**src/rtl/scale_sweep_ctrl_pkg.sv**
```systemverilog
// Shared types and widths for the scale sweep controller.
// Boundary mode is selected by SCALE_SWEEP_PINGPONG_EN (see scale_sweep_ctrl).
package scale_sweep_ctrl_pkg;

   localparam int unsigned SCALE_W = 6;

   typedef enum logic [1:0] {
      MANUAL     = 2'd0,
      SWEEP_UP   = 2'd1,
      SWEEP_DOWN = 2'd2
   } sweep_state_t;

endpackage

```
**src/rtl/scale_sweep_ctrl_dwell_timer.sv**
```systemverilog
// Dwell counter: counts 0..DWELL_CYCLES-1 while run is high, tick on terminal count.
// clear has priority over run and suppresses tick.
module dwell_timer #(
   parameter int unsigned DWELL_CYCLES = 50000000
) (
   input  logic sysclk,
   input  logic reset,
   input  logic clear,
   input  logic run,
   output logic tick
);

   localparam int unsigned CNT_W = $clog2(DWELL_CYCLES);
   localparam logic [CNT_W-1:0] TERM = CNT_W'(DWELL_CYCLES - 1);

   logic [CNT_W-1:0] cnt;

   assign tick = run && !clear && (cnt == TERM);

   always_ff @(posedge sysclk or negedge reset) begin
      if (!reset) begin
         cnt <= '0;
      end else if (clear) begin
         cnt <= '0;
      end else if (run) begin
         cnt <= tick ? '0 : cnt + 1'b1;
      end
   end

endmodule

```
**src/rtl/scale_sweep_ctrl.sv**
```systemverilog
// Frequency scale controller: manual +/- stepping or timed auto sweep.
// Define SCALE_SWEEP_PINGPONG_EN to bounce at the limits instead of wrapping.
module scale_sweep_ctrl
   import scale_sweep_ctrl_pkg::*;
#(
   parameter int unsigned SCALE_MAX    = 63,
   parameter int unsigned SCALE_MIN    = 0,
   parameter int unsigned DWELL_CYCLES = 50000000
) (
   input  logic               sysclk,
   input  logic               reset,
   input  logic               plus_pulse,
   input  logic               minus_pulse,
   input  logic               auto_en,
   input  logic               hold,
   output logic [SCALE_W-1:0] scale,
   output logic               scale_upd,
   output logic               sweep_dir
);

   localparam logic [SCALE_W-1:0] S_MAX = SCALE_W'(SCALE_MAX);
   localparam logic [SCALE_W-1:0] S_MIN = SCALE_W'(SCALE_MIN);

   sweep_state_t       state, state_nxt;
   logic [SCALE_W-1:0] scale_nxt;
   logic               btn_up, btn_dn, in_sweep;
   logic               dwell_clear, dwell_run, step;

   assign btn_up   = plus_pulse & ~minus_pulse;
   assign btn_dn   = minus_pulse & ~plus_pulse;
   assign in_sweep = (state != MANUAL);

   // Any state change or button in a sweep restarts the dwell; this also makes buttons beat a coinciding tick.
   assign dwell_clear = !in_sweep || !auto_en || btn_up || btn_dn;
   assign dwell_run   = !hold;

   dwell_timer #(
      .DWELL_CYCLES(DWELL_CYCLES)
   ) u_dwell (
      .sysclk(sysclk),
      .reset (reset),
      .clear (dwell_clear),
      .run   (dwell_run),
      .tick  (step)
   );

   always_ff @(posedge sysclk or negedge reset) begin
      if (!reset) begin
         state <= MANUAL;
      end else begin
         state <= state_nxt;
      end
   end

   always_comb begin
      state_nxt = state;
      case (state)
         MANUAL: begin
            if (auto_en) state_nxt = SWEEP_UP;
         end
         SWEEP_UP, SWEEP_DOWN: begin
            if (!auto_en) begin
               state_nxt = MANUAL;
            end else if (btn_up) begin
               state_nxt = SWEEP_UP;
            end else if (btn_dn) begin
               state_nxt = SWEEP_DOWN;
            end else if (step) begin
`ifdef SCALE_SWEEP_PINGPONG_EN
               if (state == SWEEP_UP && scale >= S_MAX) state_nxt = SWEEP_DOWN;
               if (state == SWEEP_DOWN && scale <= S_MIN) state_nxt = SWEEP_UP;
`endif
            end
         end
         default: state_nxt = MANUAL;
      endcase
   end

   always_comb begin
      sweep_dir = (state != SWEEP_DOWN);
   end

   always_comb begin
      scale_nxt = scale;
      case (state)
         MANUAL: begin
            if (!auto_en) begin
               if (btn_up && scale < S_MAX) scale_nxt = scale + 1'b1;
               if (btn_dn && scale > S_MIN) scale_nxt = scale - 1'b1;
            end
         end
         SWEEP_UP: begin
            if (step) begin
`ifdef SCALE_SWEEP_PINGPONG_EN
               scale_nxt = (scale >= S_MAX) ? S_MAX - 1'b1 : scale + 1'b1;
`else
               scale_nxt = (scale >= S_MAX) ? S_MIN : scale + 1'b1;
`endif
            end
         end
         SWEEP_DOWN: begin
            if (step) begin
`ifdef SCALE_SWEEP_PINGPONG_EN
               scale_nxt = (scale <= S_MIN) ? S_MIN + 1'b1 : scale - 1'b1;
`else
               scale_nxt = (scale <= S_MIN) ? S_MAX : scale - 1'b1;
`endif
            end
         end
         default: scale_nxt = scale;
      endcase
   end

   always_ff @(posedge sysclk or negedge reset) begin
      if (!reset) begin
         scale     <= S_MIN;
         scale_upd <= 1'b0;
      end else begin
         scale     <= scale_nxt;
         scale_upd <= (scale_nxt != scale);
      end
   end

endmodule

```
**config.mk**
```make
export PLATFORM = ihp-sg13g2
export DESIGN_NAME = scale_sweep_ctrl
export DESIGN_NICKNAME = d
export VERILOG_FILES = /design/src/rtl/scale_sweep_ctrl_pkg.sv /design/src/rtl/scale_sweep_ctrl_dwell_timer.sv /design/src/rtl/scale_sweep_ctrl.sv
export SDC_FILE = /design/constraint.sdc
export NUM_CORES = 1
export LEC_CHECK = 0
export BUFFER_PORTS_ARGS = -buffer_cell sg13g2_buf_2
export CORE_ASPECT_RATIO = 1.4
export CORE_MARGIN = 22
export CORE_UTILIZATION = 45
export CTS_CLUSTER_DIAMETER = 80
export DETAILED_ROUTE_END_ITERATION = 8
export GPL_ROUTABILITY_DRIVEN = 0
export HOLD_SLACK_MARGIN = 0.03
export PLACE_DENSITY = 0.65
export SLEW_MARGIN = 10
export SYNTH_ARGS = -nofsm -noshare
export SYNTH_HDL_FRONTEND = slang
export SYNTH_SLANG_ARGS = --single-unit
```
**constraint.sdc**
```tcl
create_clock -name sysclk -period 1.3 [get_ports sysclk]
set_input_delay 0.26 -clock sysclk [delete_from_list [all_inputs] [get_ports sysclk]]
set_output_delay 0.26 -clock sysclk [all_outputs]
set_load 0.02 [all_outputs]
```
==> impl_metrics.yaml, run 1 <==
detailed_routing:
  drt-initial-drc-count: 230
  routed_via_density: 6.44
  vias: 2529
  wl_per_cell_um: 23.2
  wirelength_um: 9110
  drcViolationCount: 0
  wl_metal4_um: 844
  final_antenna_net_count: 0
  firstDrtPassIters: 4
  wl_metal2_um: 5070
  wl_metal3_um: 3190
finish:
  drive_above_1_share_pct: 16.0
  fill_cells: 506
  final_cell_mix: "buf_1 (70), o21ai_1 (34), dfrbpq_1 (28)"
  final_common_cell: "buf_1"
  diodes: 0
  area_delta_synth_final_pct: 23.1
  fin_nets: 396
  fin_util_pct: 57.8
critical_path:
  worstSetupEndpointType: "flop"
  worstPathRequired_ps: 1390
  max_stage_delay_ps: 220
  rr_worst_depth: 7
  critPathArrivalTime_ps: 1390
  path_cells: "buf_1 -> nor4_1 -> nand4_1 -> nor3_2 -> buf_2 -> a221oi_1 -> a21oi_1"
  cp_max_fo: 4
  critPathSlowestCell: "nor4_1"
  cp-start-kind: "flop"
  path_class: "reg -> reg"
yosys:
  ys_ff_latch: 35
  synthCells: 290
  ys_warn_count: 1
  seq_area_frac_synth_pct: 41.1
  syn_area_um2: 4170
  synth.distinct_cells: 30
  synth_fp_nets: 296
  syn-mean-instance-area_um2: 14.4
grt:
  antenna_found_initial: 0
  grt-ovfl-total: 0
  grt_max_degree: 9
  grt_pass1_wl_um: 14200
  grt_usage_pct: 6.47
  grt_pass1_vias: 2276
cts:
  cts.clk_slew.worst_paths_ps: 40
  hold_buffers: 0
  clock_path_buffers: 2
  cts.sinks: 35
  clockRootBuffer: "buf_4"
  cts_inserted_buffers: 9
  cts_tree: "done"
  clk_latency_ps: 220
  h-tree-depth: 3
pwr:
  vdd_drop_max_mv: 6.11
  power_frac_clock_pct: 19.4
  p_sw_share_pct: 25.3
  p_seq_share_pct: 60.5
  switchingPower_uw: 694
  p_int_uw: 2050
  power.static_leakage_uw: 0.255
  combPwrFrac_pct: 20.2
  p_per_area_nw_per_um2: 534
sta:
  drv_fanout: 0
  slew_viol_final: 0
  worst_slack_ps: -2.39
  grt_setup_unrepaired: "yes"
  slew_headroom_pct: 89.4
  hold_viol: 0
  fin_crit_sh_pct: 100
  min_period_ps: 1300
  hold_ws_ps: 227
  setup_viol: 2
  fin_worst_skew_ps: 5.61
  max_freq_ghz: 0.768
  worst-slew-pin-transition_ps: 266
worst_hold_path:
  hold_depth: 2
  hp-class: "in -> reg"
die:
  dieHeight_um: 158
  ios: 14
  rows: 29
  start_util_pct: 46.9
  nWellTaps: 0
  die_width_um: 125
  core_um2: 8890
  die-area_um2: 19800
outcome:
  status: "finished, violations left"
  violations: "negative setup slack"
placed_design:
  portBuffers: 13
  hpwl_um: 7110
flow_run:
  cap_viol_max_count: 0
-- worst max-delay path: cells and delay by family, from the launching register on --
kind                   cells  cell delay [ps]
AND/OR/NAND/NOR            3              590
buffers and inverters      2              220
flip-flops                 1              200
AO/OA/AOI/OAI              2              160
-- state kept, by name, summed over array words and instances (netlist names) --
| name | count |
|---|---|
| u_dwell.cnt | 26 |
| scale | 6 |
| scale_upd | 1 |
| state | 2 |
-- path summary, 6_finish.rpt --
| path | start | endpoint | slack [ps] |
|---|---|---|---|
| worst max-delay path | u_dwell.cnt[9] | scale[5] | -2 |
| worst min-delay path | auto_en | state[0] | 230 |
| worst max register to register | u_dwell.cnt[9] | scale[5] | -2 |
| worst min register to register | u_dwell.cnt[0] | u_dwell.cnt[0] | 330 |
| max in group asynchronous | reset | u_dwell.cnt[14] | 690 |
| min in group asynchronous | reset | u_dwell.cnt[3] | 270 |
-- kinds of logic (layout without fill, tap and decap cells) --
logic type	after synthesis	after routing	share of synthesized area [%]
AOI/OAI and AO/OA	59	59	13.9
xor gates and xnor gates	13	13	4.52
buffers and inverters	22	125	3.35
DFF	35	35	41.1
and+or+nand+nor	161	161	37.2
-- power groups by stage --
stage | logic (uW) | registers [uW] | clock network (uW)
after floorplan | 298 | 1690 | 0
after global placement | 546 | 1670 | 0
after detailed placement | 550 | 1680 | 0
after CTS | 554 | 1660 | 547
after global routing | 607 | 1670 | 586
final | 553 | 1660 | 531
-- metrics by stage --
step / setup slack (ps) / std cells / area, um2 / total power [uW] / TNS [ps]
2_1_floorplan: 24.9 / 290 / 4170 / 1980 / 0
5_1_grt: -105 / 393 / 5140 / 2870 / -923
3_3_place_gp: -100 / 373 / 4830 / 2220 / -1050
3_5_place_dp: -129 / 373 / 4830 / 2230 / -1240
6_report: -2.39 / 393 / 5140 / 2740 / -3.27
4_1_cts: -38.3 / 387 / 5010 / 2760 / -199
-- synth_stat cells, drive strengths merged --
cell type | count | area, um2
nor3 | 15 | 143
or2 | 7 | 63.5
nand2b | 13 | 118
and4 | 7 | 102
nand2 | 22 | 160
nand4 | 12 | 131
dfrbpq | 35 | 1710
inv | 14 | 76.2
o21ai | 34 | 308
and2 | 11 | 99.8
nand3 | 14 | 127
buf | 8 | 63.5
a221oi | 4 | 58.1
a21oi | 12 | 109
xor2 | 7 | 102
or4 | 4 | 58.1
a21o | 3 | 38.1
nor2b | 5 | 49.0
or3 | 5 | 63.5
a22oi | 6 | 65.1
nor2 | 29 | 214
nor4 | 8 | 109
xnor2 | 6 | 87.1
and3 | 6 | 76.2
nand3b | 3 | 38.1
-- cell type report --
type / count / area, um2 / area share [%]
clock inverter: 5 / 27.2 / 0.530
multi-input combinational: 233 / 2380 / 46.4
inverter: 14 / 76.2 / 1.48
sequential: 35 / 1730 / 33.6
clock buffer: 9 / 131 / 2.54
timing repair buffer: 97 / 793 / 15.4
-- metal layers --
layer / up-vias / share of wire [%] / track usage, %
Metal1: 1276 / - / -
Metal2: 1120 / 56 / 19.8
Metal3: 133 / 35 / 7.81
Metal4: 0 / 9.3 / 0
Metal5: - / 0 / 0
-- timing repair --
item,in CTS,in global routing
pin swaps,7,23
setup buffers,0,6
resized for setup,7,24
endpoints found under the setup margin,14,25
Note: power is estimated with default switching activity, not from simulation.
==> run 2, diff against run 1 <==
- CORE_UTILIZATION: 45 -> 55
- GPL_TIMING_DRIVEN: not set -> 0
- PLACE_DENSITY: 0.65 -> 0.78
==> impl_metrics.yaml, run 2 (synthesis results as in run 1) <==
detailed_routing:
  drcViolationCount: 0
  final_antenna_net_count: 0
  drt-initial-drc-count: 184
  vias: 2581
  wl_per_cell_um: 24.2
  wirelength_um: 9310
  routed_via_density: 6.72
  firstDrtPassIters: 4
placed_design:
  hpwl_um: 6250
  dp_cells: 317
  portBuffers: 12
  place_area_um2: 4390
worst_hold_path:
  hp-class: "in -> reg"
sta:
  hold_viol: 0
  setup_viol: 11
  drv_fanout: 0
  fin_worst_skew_ps: 6.09
  worst_slack_ps: -86.5
  grt_setup_unrepaired: "yes"
  min_period_ps: 1390
  max_freq_ghz: 0.721
  slew_headroom_pct: 90.3
  timing.setup.tns_ps: -526
  slew_viol_final: 0
  fin_crit_sh_pct: 107
  worst-slew-pin-transition_ps: 244
critical_path:
  cp-endpoint: "u_dwell.cnt[23]"
  rr_worst_depth: 6
  critPathArrivalTime_ps: 1490
  cp-start-kind: "flop"
  path_class: "reg -> reg"
  crit_path_start: "u_dwell.cnt[12]"
  worstSetupEndpointType: "flop"
  rr_endpoint: "u_dwell.cnt[23]"
  r2r_slack_ps: -90
  cp_max_fo: 5
  r2r_start: "u_dwell.cnt[12]"
  worstPathRequired_ps: 1410
grt:
  antenna_found_initial: 0
  top_usage_layer: "Metal2"
  grt_util_metal2_pct: 20.5
  grt_pass1_vias: 2321
  metal3_usage_pct: 9.22
  grt_util_metal4_pct: 0.306
  grt-ovfl-total: 0
  grt_usage_pct: 7.11
  grt_pass1_wl_um: 13800
  grt_max_degree: 9
cts:
  clk_latency_ps: 220
  h-tree-depth: 3
  cts.clk_slew.worst_paths_ps: 40
  clockRootBuffer: "buf_4"
  cts.sinks: 35
  hold_buffers: 0
  cts_tree: "done"
  cts_inserted_buffers: 9
  clock_path_buffers: 2
die:
  die-area_um2: 17300
  ios: 14
  rows: 27
  start_util_pct: 55.7
  core_um2: 7500
  nWellTaps: 0
  die_width_um: 118
  dieHeight_um: 147
finish:
  largest_reg_flops: 26
  final_common_cell: "buf_1"
  stdcell_area_um2: 5170
  final_cell_mix: "buf_1 (56), o21ai_1 (34), buf_2 (25)"
  fill_cells: 369
  diodes: 0
  fin_nets: 387
  regMostFlops: "u_dwell.cnt"
  stdcell_count: 384
  top_regs: "u_dwell.cnt: 26 flops, scale: 6 flops, state: 2 flops"
  drive_above_1_share_pct: 22.7
  fin_util_pct: 68.9
  area_delta_synth_final_pct: 23.8
outcome:
  violations: "negative setup slack"
  status: "finished, violations left"
pwr:
  power.static_leakage_uw: 0.172
  p_per_area_nw_per_um2: 537
  vdd_drop_max_mv: 4.68
  total_power_uw: 2770
flow_run:
  cap_viol_max_count: 0
==> run 2: changes by cell type in the layout (fill, tap and decap cells not counted), sizes merged <==
cell,before,now
buf,106,97
==> run 2: through the flow <==
stage / setup slack, ps / hold WS (ps)
4_1_cts: 0.754 / 239
3_3_place_gp: -319 / 308
6_report: -86.5 / 251
2_1_floorplan: 24.9 / 289
3_5_place_dp: -463 / 317
5_1_grt: -176 / 234
==> run 2: power by group <==
part	internal, uW	switching, uW
Combinational	226	375
Sequential	1570	71.6
Clock	265	264
==> run 2: timing repair <==
item	CTS	global route
pin swaps	19	42
endpoints found under the setup margin	27	26
setup buffers	28	29
gates cloned	0	0
resized for setup	37	23
==> run 2: per-layer routing <==
metal	part of all wire (%)	vias up	routed length, um
Metal4	8.5	2	793
Metal2	55	1205	5110
Metal3	36	119	3380
Metal5	0.26	-	24
Metal1	-	1255	-
==> run 2: how the worst min path moves through the flow <==
stage | cells past startpoint | end | start
after floorplan | 2 | u_dwell.cnt[25] | u_dwell.cnt[25]
after global placement | 2 | u_dwell.cnt[25] | u_dwell.cnt[25]
after detailed placement | 2 | u_dwell.cnt[4] | u_dwell.cnt[4]
after CTS | 2 | state[0] | auto_en
after global routing | 2 | state[1] | auto_en
final | 2 | state[0] | auto_en
==> run 2: cell type report <==
cell class / count / area [um2] / share of cell area, %
Inverter: 14 / 78.0 / 1.51
Clock inverter: 5 / 27.2 / 0.527
Sequential cell: 35 / 1750 / 33.9
Multi-Input combinational cell: 233 / 2420 / 46.8
Buffer: 8 / 63.5 / 1.23
Clock buffer: 9 / 131 / 2.53
Timing Repair Buffer: 80 / 699 / 13.5
==> run 2: worst max-delay path, stage by stage, from the launching register on <==
cell	delay (ps)
dfrbpq_1	260
and4_1	200
and4_1	220
nand4_1	240
or2_1	170
nor4_2	90
a21o_1	90
